<file path="src/rtl/fsb_master.sv">
// 68HC000-style front-side-bus initiator: turns Req/Ack transactions into nAS/nUDS/nLDS bus cycles.
// Optional bus-error termination on nBERR is compiled in when FSB_BERR_EN is defined.
module fsb_master #(
    parameter int TIMEOUT = 64,
    parameter int AW      = 23
) (
    input  logic          FCLK,
    input  logic          nRESET,
    input  logic          Req,
    input  logic          Write,
    input  logic [1:0]    BE,
    input  logic [AW-1:0] ReqAddr,
    input  logic [15:0]   WrData,
    output logic          Idle,
    output logic          Ack,
    output logic          Err,
    output logic          Vpa,
    output logic [15:0]   RdData,
    output logic [AW-1:0] A,
    output logic          RnW,
    output logic          nAS,
    output logic          nUDS,
    output logic          nLDS,
    output logic [15:0]   Dout,
    output logic          DOE,
    input  logic [15:0]   D,
    input  logic          nDTACK,
    input  logic          nVPA,
    input  logic          nBERR
);

    localparam int CW = (TIMEOUT > 1) ? $clog2(TIMEOUT) : 1;
    localparam logic [CW-1:0] CNT_MAX = CW'(TIMEOUT - 1);

    typedef enum logic [2:0] {
        S_IDLE, S_ADDR, S_AS, S_DS, S_WAIT, S_LATCH, S_NEG, S_REC
    } state_t;

    state_t        r_state;
    logic [CW-1:0] r_cnt;
    logic          r_write;
    logic [1:0]    r_be;
    logic [1:0]    r_dtack_sync;
    logic [1:0]    r_vpa_sync;

    logic w_dtack_term;
    logic w_vpa_term;
    logic w_berr_term;
    logic w_abort;

    assign w_dtack_term = ~r_dtack_sync[1];
    assign w_vpa_term   = ~r_vpa_sync[1];

`ifdef FSB_BERR_EN
    logic [1:0] r_berr_sync;

    always_ff @(posedge FCLK or negedge nRESET) begin
        if (!nRESET) begin
            r_berr_sync <= 2'b11;
        end else begin
            r_berr_sync <= {r_berr_sync[0], nBERR};
        end
    end

    assign w_berr_term = ~r_berr_sync[1];
`else
    logic w_unused_berr;
    assign w_unused_berr = nBERR;
    assign w_berr_term   = 1'b0;
`endif

    // Bus error wins over any normal termination; timeout only fires when nothing terminated.
    assign w_abort = w_berr_term ||
                     (!w_dtack_term && !w_vpa_term && (r_cnt == CNT_MAX));

    always_ff @(posedge FCLK or negedge nRESET) begin
        if (!nRESET) begin
            r_state      <= S_IDLE;
            r_cnt        <= '0;
            r_write      <= 1'b0;
            r_be         <= 2'b11;
            r_dtack_sync <= 2'b11;
            r_vpa_sync   <= 2'b11;
            Idle         <= 1'b1;
            Ack          <= 1'b0;
            Err          <= 1'b0;
            Vpa          <= 1'b0;
            RdData       <= '0;
            A            <= '0;
            RnW          <= 1'b1;
            nAS          <= 1'b1;
            nUDS         <= 1'b1;
            nLDS         <= 1'b1;
            Dout         <= '0;
            DOE          <= 1'b0;
        end else begin
            r_dtack_sync <= {r_dtack_sync[0], nDTACK};
            r_vpa_sync   <= {r_vpa_sync[0], nVPA};
            Ack          <= 1'b0;

            case (r_state)
                S_IDLE: begin
                    if (Req) begin
                        r_write <= Write;
                        r_be    <= (BE == 2'b00) ? 2'b11 : BE;
                        A       <= ReqAddr;
                        RnW     <= ~Write;
                        DOE     <= Write;
                        Dout    <= WrData;
                        Err     <= 1'b0;
                        Vpa     <= 1'b0;
                        Idle    <= 1'b0;
                        r_state <= S_ADDR;
                    end
                end
                S_ADDR: begin
                    nAS <= 1'b0;
                    if (!r_write) begin
                        nUDS <= ~r_be[1];
                        nLDS <= ~r_be[0];
                    end
                    r_state <= S_AS;
                end
                S_AS: begin
                    // Write strobes trail nAS so the data bus has settled for two cycles.
                    if (r_write) begin
                        nUDS <= ~r_be[1];
                        nLDS <= ~r_be[0];
                    end
                    r_state <= S_DS;
                end
                S_DS: begin
                    r_cnt   <= '0;
                    r_state <= S_WAIT;
                end
                S_WAIT: begin
                    if (w_abort) begin
                        Err     <= 1'b1;
                        nAS     <= 1'b1;
                        nUDS    <= 1'b1;
                        nLDS    <= 1'b1;
                        DOE     <= 1'b0;
                        Ack     <= 1'b1;
                        r_state <= S_NEG;
                    end else if (w_dtack_term || w_vpa_term) begin
                        Vpa     <= w_vpa_term;
                        r_state <= S_LATCH;
                    end else begin
                        r_cnt <= r_cnt + CW'(1);
                    end
                end
                S_LATCH: begin
                    if (!r_write) begin
                        RdData <= D;
                    end
                    nAS     <= 1'b1;
                    nUDS    <= 1'b1;
                    nLDS    <= 1'b1;
                    DOE     <= 1'b0;
                    Ack     <= 1'b1;
                    r_state <= S_NEG;
                end
                S_NEG: begin
                    r_cnt   <= '0;
                    r_state <= S_REC;
                end
                S_REC: begin
                    // A responder that never releases its termination cannot wedge the master.
                    if ((r_dtack_sync[1] && r_vpa_sync[1]) || (r_cnt == CNT_MAX)) begin
                        Idle    <= 1'b1;
                        r_state <= S_IDLE;
                    end else begin
                        r_cnt <= r_cnt + CW'(1);
                    end
                end
                default: begin
                    r_state <= S_IDLE;
                end
            endcase
        end
    end

endmodule

</file>
<file path="config.mk">
export PLATFORM = asap7
export DESIGN_NAME = fsb_master
export DESIGN_NICKNAME = d
export VERILOG_FILES = /design/src/rtl/fsb_master.sv
export SDC_FILE = /design/constraint.sdc
export NUM_CORES = 1
export LEC_CHECK = 0
export BUFFER_PORTS_ARGS = -buffer_cell BUFx3_ASAP7_75t_R
export CORE_ASPECT_RATIO = 1.2
export CORE_MARGIN = 0.5
export CORE_UTILIZATION = 57
export CORNER = WC
export CTS_CLUSTER_SIZE = 30
export DETAILED_ROUTE_END_ITERATION = 10
export PLACE_DENSITY = 0.91
export RECOVER_POWER = 25
export SLEW_MARGIN = 20
export SYNTH_ARGS = -nofsm -noshare
export SYNTH_HDL_FRONTEND = slang
export SYNTH_SLANG_ARGS = --single-unit
</file>
<file path="constraint.sdc">
# times in ps, capacitances in fF
create_clock -name FCLK -period 880 [get_ports FCLK]
set_input_delay 176 -clock FCLK [delete_from_list [all_inputs] [get_ports FCLK]]
set_output_delay 176 -clock FCLK [all_outputs]
set_load 0.5 [all_outputs]
</file>
==> results of run 1 <==
-- cell usage after synthesis (all sizes together) --
library cell	number	area, sq um
OR4	3	0.306
AO211	1	0.233
NOR2	7	0.612
OAI21	10	1.17
TIEHI	1	0.0437
OA211	2	0.233
AO32	2	0.233
AOI21	3	0.350
OR5	1	0.131
OA21	27	2.76
XOR2	1	0.160
NAND2	22	1.92
AOI22	2	0.292
OR2	9	0.816
AO21	43	3.76
BUF	21	1.66
OAI22	3	0.437
OR3	4	0.350
AND2	5	0.437
AND3	43	3.76
INV	79	3.48
DFFASRHQN	80	30.3
-- final cells by class --
| cell class | instances | area, sq um | area share |
|---|---|---|---|
| sequential | 80 | 30.3 | 0.431 |
| multi-input combinational | 188 | 18.0 | 0.255 |
| timing repair buffer | 131 | 11.5 | 0.164 |
| tie | 80 | 3.50 | 0.0498 |
| inverter | 79 | 3.48 | 0.0495 |
| tap | 78 | 2.27 | 0.0323 |
| clock buffer | 11 | 0.933 | 0.0133 |
| clock inverter | 4 | 0.350 | 0.00498 |
-- registers in the layout, summed over array words and instances (netlist names) --
name / count
Vpa: 1
nLDS: 1
Ack: 1
DOE: 1
r_cnt: 6
A: 23
r_write: 1
r_vpa_sync: 2
nUDS: 1
nAS: 1
r_dtack_sync: 2
Err: 1
RdData: 16
Idle: 1
RnW: 1
Dout: 16
r_be: 2
r_state: 3
-- worst max-delay path by stage --
stage	startpoint	end	slack [ps]	cells past startpoint
floorplan	r_cnt[0]	nUDS	466	6
global placement	Req	A[18]	256	5
detailed placement	Req	A[0]	318	7
CTS	r_state[0]	A[0]	335	6
global route	r_state[0]	A[0]	315	6
finish	r_state[0]	A[0]	333	6
-- cells by family (layout without fill, tap and decap cells) --
group | Yosys count | in the layout | synth area share
AOI/OAI and AO/OA | 93 | 93 | 0.177
other | 1 | 80 | 0.000818
buffers and inverters | 100 | 225 | 0.0962
xor gates and xnor gates | 1 | 1 | 0.00300
and+or+nand+nor | 94 | 94 | 0.156
DFF | 80 | 80 | 0.567
-- metal layers --
metal  vias to the layer above  share of wire  track usage  wire length [um]
M1                        1489              -            -                 -
M2                        2123           0.32        0.228               322
M3                         317           0.51        0.238               510
M4                          55           0.13       0.0508               129
M5                           0          0.046       0.0424                46
M6                           0              0            0                 0
M7                           -              0            0                 0
-- cell usage in the layout, fill, tap and decap left out, drive strengths merged --
master     count
AND2           5
AND3          43
AO21          43
AO211          1
AO32           2
AOI21          3
AOI22          2
BUF          142
DFFASRHQN     80
INV           83
NAND2         22
NOR2           7
OA21          27
OA211          2
OAI21         10
OAI22          3
OR2            9
OR3            4
OR4            3
OR5            1
TIEHI         80
XOR2           1
-- per-stage QoR --
stage / cell area (sq um) / setup WS (ps)
floorplan: 56.9 / 466
global placement: 68.8 / 256
detailed placement: 69.1 / 318
CTS: 70.4 / 335
global route: 70.3 / 315
finish: 70.3 / 333
-- critical path, stage by stage (launching register included) --
cell and delay (ps):
DFFASRHQNx1 153, AND2x2 118, NAND2x1 98, BUFx6f 54, BUFx6f 32, OR2x2 28
OA21x2 30
-- power by group --
part | internal, mW | total [mW] | leakage [nW] | switching (mW)
clock network | 0.0146 | 0.0431 | 19.3 | 0.0284
registers | 0.135 | 0.158 | 193 | 0.0231
logic | 0.0948 | 0.169 | 464 | 0.0737
==> results.tsv, run 1 <==
metric	value	unit
min-delay worst type	in -> reg	
Synth Instances	369	
CTS Buffer Depth	2	
DRC	0	
wire length of the first global-routing pass	1.68	mm
synthesis-to-layout area growth	31.5	%
yosys warns	1	
H-tree depth	3	
final WL	1.01	mm
Hold EP	r_vpa_sync[0]	
worst reg2reg setup slack	333	ps
final cell count without fillers	651	
share of layout cells above drive strength 1	0.339	
n_diodes	0	
Leak	676	nW
Final min period	547	ps
core box area	92.7	sq um
synthesized area	53.5	sq um
outcome	complete, but fails checks	
post-detail-place hpwl	771	um
die area	114	sq um
fillers	446	
hold_buf cts	0	
Peak Freq	1830	MHz
GPL Wtd Cong	0.557	
hold slack	63.5	ps
fin. max-slew vios	62	
Skew-Pair Late Insertion Delay	101	ps
Num CTS Buffers	9	
first drt pass iteration count	3	
count of cell types in the netlist	27	
hold-critical path depth	1	
Worst setup SP type	register	
peak supply drop	2130	uV
Total GRT Usage	0.113	
failing checks	slew limit	
Max Cap Viol	0	
CP max FO	40	
GRT overflow	0	
Ports	128	
Die X	9.84	um
port bufs	126	
worst reg2reg path endpoint	A[0]	
TritonCTS Sinks	80	
Die H	11.6	um
number of global-route vias before repair	3858	
Worst EP arrival	618	ps
Fin Clk Skew	10.2	ps
RSZ-0062 raised after global routing	false	
P per Cell Area	5260	nW/um^2
endpoints failing setup	0	
CTS clk-pin slew, worst paths	62	ps
Seq/Total Area, Yosys	0.567	
Final Hold Viols	0	
Layout Nets	633	
Starting Density	0.577	
Setup CP Type	reg -> reg	
total chip power	0.370	mW
setup bufs post-CTS	0	
largest net degree at the start of global routing	62	
Worst Path Required	951	ps
worst slew pin tran	424	ps
setup TNS	0	ps
Worst Hold Launch	nVPA	
post_cts resized	0	
Cells after DPL	636	
Final Cycle Share	0.622	
Seq cells post-synth	80	
TritonCTS clock tree	built	
max_slew headroom	-0.326	
1st-iter DRT viols	56	
Final ANT Viol Nets	0	
drt via density	6.12	
# rows	39	
Routed wire per std cell	1.55	um
Via Count	3984	
CP Capture Type	register	
RR Startpoint	r_state[0]	
R2R cell count	6	
syn avg cell area	0.145	sq um
clk root buf	BUFx2	
Core Util, Final	0.759	
No activity file was read; power rests on OpenSTA's default activity.
==> inputs of run 2 (changes only) <==
CORE_UTILIZATION = 47   (was 57)
PLACE_DENSITY = 0.81   (was 0.91)
clock period = 460 ps   (was 880 ps; I/O delays follow)
==> results.tsv, run 2 (synthesis gave the netlist of run 1 again) <==
metric	value	unit
Largest register FFs	23	
RSZ-0062 raised after global routing	false	
Final Hold Viols	0	
CP Capture Type	register	
GPL Wtd Cong	0.548	
TritonCTS Sinks	80	
CP max-delay cell	DFFASRHQNx1	
Worst Path Required	524	ps
Fin Clk Skew	6.33	ps
DRC	0	
switching part of the total	0.331	
Logic pwr share	0.448	
WL M2	342	um
outcome	complete, but fails checks	
die area	136	sq um
Die X	10.7	um
largest net degree at the start of global routing	60	
Layout Nets	643	
share of layout cells above drive strength 1	0.351	
P per Cell Area	10200	nW/um^2
drt via density	5.83	
fin. max-slew vios	60	
clk root buf	BUFx4	
Final Cycle Share	0.938	
core box area	112	sq um
Reg with most FFs	A	
post-route setup slack	28.5	ps
failing checks	slew limit	
internal power	0.492	mW
largest registers	A x23, Dout x16, RdData x16	
n_diodes	0	
H-tree depth	3	
Final min period	432	ps
CP max FO	28	
setup TNS	0	ps
Via Count	3903	
endpoints failing setup	0	
Total GRT Usage	0.0954	
peak supply drop	5720	uV
# rows	43	
number of global-route vias before repair	3836	
post-detail-place hpwl	770	um
net switching power	0.244	mW
Seq pwr share	0.405	
critical-path cell list	AND2x2 -> NAND2x1 -> BUFx3 -> OR2x2 -> OA21x2	
synthesis-to-layout area growth	35.1	%
Worst setup SP type	register	
Max Cap Viol	0	
1st-iter DRT viols	73	
most common cell after layout, fill and taps aside	BUFx3	
CTS Buffer Depth	2	
Ports	128	
CP max stage delay	139	ps
Peak Freq	2320	MHz
first drt pass iteration count	4	
TritonCTS clock tree	built	
worst slew pin tran	418	ps
min-delay worst type	in -> reg	
M4 WL post-DR	128	um
worst reg2reg setup slack	28	ps
Routed wire per std cell	1.50	um
Leak	698	nW
pre-CTS setup slack	38.0	ps
Num CTS Buffers	9	
wire length of the first global-routing pass	1.69	mm
Die H	12.7	um
port bufs	126	
Final ANT Viol Nets	0	
Starting Density	0.477	
max_slew headroom	-0.306	
commonest non-fill, non-tap cells in the layout	BUFx3 (124), DFFASRHQNx1 (80), TIEHIx1 (80)	
total chip power	0.736	mW
Clock Power Share	0.147	
setup bufs post-CTS	0	
post_cts resized	0	
Worst EP arrival	496	ps
Setup CP Type	reg -> reg	
final WL	1.01	mm
Skew-Pair Late Insertion Delay	94	ps
CTS clk-pin slew, worst paths	40	ps
WL M3	496	um
GRT overflow	0	
run 2: per-stage QoR:
stage	util	std cells	hold WS [ps]	area [sq um]
2_1_floorplan	-	448	49.2	56.9
5_1_grt	0.644	670	12.0	72.2
4_1_cts	0.644	670	16.1	72.3
3_3_place_gp	0.622	652	68.7	69.9
3_5_place_dp	0.622	652	68.3	69.9
6_report	0.644	670	19.7	72.2
run 2: final timing paths:
check,cells past startpoint,endpoint,start
worst min-delay path,2,r_vpa_sync[0],nVPA
min in group asynchronous,1,r_cnt[1],nRESET
worst min register to register,1,r_dtack_sync[1],r_dtack_sync[0]
worst max-delay path,5,A[9],r_state[0]
max in group asynchronous,2,A[2],nRESET
worst max register to register,5,A[9],r_state[0]
run 2: final cells by class:
cell class                 instances  area [sq um]
multi-input combinational        188          18.0
sequential                        80          30.3
inverter                          79          3.48
timing repair buffer             141          12.2
clock inverter                     5         0.962
tie                               80          3.50
tap                               86          2.51
clock buffer                      11          1.33
fill                             563          40.0
run 2: what timing repair did:
action	in CTS	in global routing
hold buffers	2	0
setup endpoints to repair	0	0
endpoints found under the hold margin	2	0
run 2: critical path: cells and delay by family (launching register included):
family          cells  cell delay (ps)
compound gates      1               31
buf+inv             1               67
simple gates        3              163
flops               1              139
run 2: power by group through the flow:
stage                     sequential, mW  combinational [mW]  clock [mW]
after floorplan                    0.295               0.215           0
after global placement             0.301               0.325           0
after detailed placement           0.303               0.329           0
after CTS                          0.298               0.331       0.109
after global routing               0.302               0.348       0.115
final                              0.298               0.330       0.109
run 2: metal layers:
metal,GRT usage,share of wire,vias to the layer above
M3,0.189,0.49,279
M2,0.215,0.34,2056
M4,0.0405,0.13,58
M5,0.0271,0.038,0
M1,-,-,1510
M6,0,0,0
M7,0,0,-
==> inputs of run 3 (changes only) <==
PLACE_DENSITY = 0.86   (was 0.81)
==> results.tsv, run 3 (synthesis gave the netlist of run 1 again) <==
metric	value	unit
setup TNS	0	ps
Fin Clk Skew	6.18	ps
largest registers	A x23, Dout x16, RdData x16	
clk root buf	BUFx4	
dpl cell area	69.8	sq um
TritonCTS clock tree	built	
cell area after layout	72.1	sq um
Cells after DPL	651	
Via Count	3970	
port bufs	126	
# rows	43	
Final Cycle Share	0.957	
Core Util, Final	0.643	
1st-iter DRT viols	86	
post-route setup slack	19.6	ps
CTS clk-pin slew, worst paths	39	ps
core box area	112	sq um
largest net degree at the start of global routing	67	
Worst EP arrival	505	ps
commonest non-fill, non-tap cells in the layout	BUFx3 (123), DFFASRHQNx1 (80), TIEHIx1 (80)	
Die X	10.7	um
RSZ-0062 raised after global routing	false	
endpoints failing setup	0	
min-delay worst type	in -> async	
worst slew pin tran	215	ps
TritonCTS Sinks	80	
Reg with most FFs	A	
first drt pass iteration count	4	
setup bufs post-CTS	0	
Worst Path Required	525	ps
drt via density	5.91	
number of global-route vias before repair	3803	
P per Cell Area	10000	nW/um^2
Die H	12.7	um
final cell count without fillers	672	
Largest register FFs	23	
Final Hold Viols	0	
Final min period	440	ps
CP max FO	32	
peak supply drop	6130	uV
Starting Density	0.477	
DRC	0	
Final ANT Viol Nets	0	
total chip power	0.723	mW
post-detail-place hpwl	775	um
most common cell after layout, fill and taps aside	BUFx3	
hold slack	17.5	ps
final WL	998	um
Skew-Pair Late Insertion Delay	93	ps
Max Cap Viol	0	
H-tree depth	3	
GPL Wtd Cong	0.552	
Total GRT Usage	0.0951	
CTS Buffer Depth	2	
Routed wire per std cell	1.49	um
pre-CTS setup slack	32.1	ps
GRT overflow	0	
Peak Freq	2270	MHz
CP Capture Type	register	
Worst setup SP type	register	
wire length of the first global-routing pass	1.68	mm
die area	136	sq um
Ports	128	
max_slew headroom	0.330	
share of layout cells above drive strength 1	0.353	
Layout Nets	645	
Num CTS Buffers	9	
synthesis-to-layout area growth	34.9	%
Setup CP Type	reg -> reg	
outcome	completed	
fin. max-slew vios	0	
n_diodes	0	
Leak	700	nW
-- run 3: changes by cell type in the layout (fill, tap and decap cells not counted) --
cell          delta
BUFx16f          +1
INVx6            +1
CKINVDCx6p67     -1
BUFx5            +2
BUFx3            -1
BUFx10           -2
BUFx2            +1
INVx3            +2
BUFx6f           -1
-- run 3: routing by layer --
layer | vias up | share of wire | GRT usage | routed length [um]
M1 | 1514 | - | - | -
M2 | 2106 | 0.34 | 0.210 | 335
M3 | 294 | 0.50 | 0.185 | 495
M4 | 56 | 0.13 | 0.0475 | 131
M5 | 0 | 0.035 | 0.0295 | 35
M6 | 0 | 0 | 0 | 0
M7 | - | 0 | 0 | 0
-- run 3: what timing repair did --
item	in CTS	in global routing
gates resized for setup	0	0
hold buffers	2	1
hold endpoints to repair	2	9
-- run 3: cell type report --
class	instances	area (sq um)
clock buffer	9	0.919
timing repair buffer	143	12.6
fill	565	40.1
tap	86	2.51
inverter	79	3.48
multi-input combinational	188	18.0
tie	80	3.50
sequential	80	30.3
clock inverter	7	0.875
-- run 3: final timing paths --
kind | startpoint | end | slack (ps) | cells past startpoint
setup / recovery | r_state[2] | RdData[12] | 20 | 6
hold / removal | nRESET | r_cnt[0] | 18 | 2
setup reg to reg | r_state[2] | RdData[12] | 20 | 6
hold reg to reg | r_dtack_sync[0] | r_dtack_sync[1] | 63 | 1
max in group asynchronous | nRESET | r_be[1] | 179 | 4
min in group FCLK | nVPA | r_vpa_sync[0] | 20 | 2
-- run 3: report_power, final --
group | internal, mW | leakage [nW] | switching [mW]
combinational | 0.186 | 481 | 0.144
clock | 0.0348 | 25.9 | 0.0592
sequential | 0.258 | 193 | 0.0399
total | 0.479 | 700 | 0.243
-- run 3: worst max-delay path, cell delays in order, from the launching register on --
cell         delay, ps
DFFASRHQNx1        141
INVx2               58
NAND2x1             26
OR3x1               48
BUFx5               62
NAND2x1             31
OA21x2              36
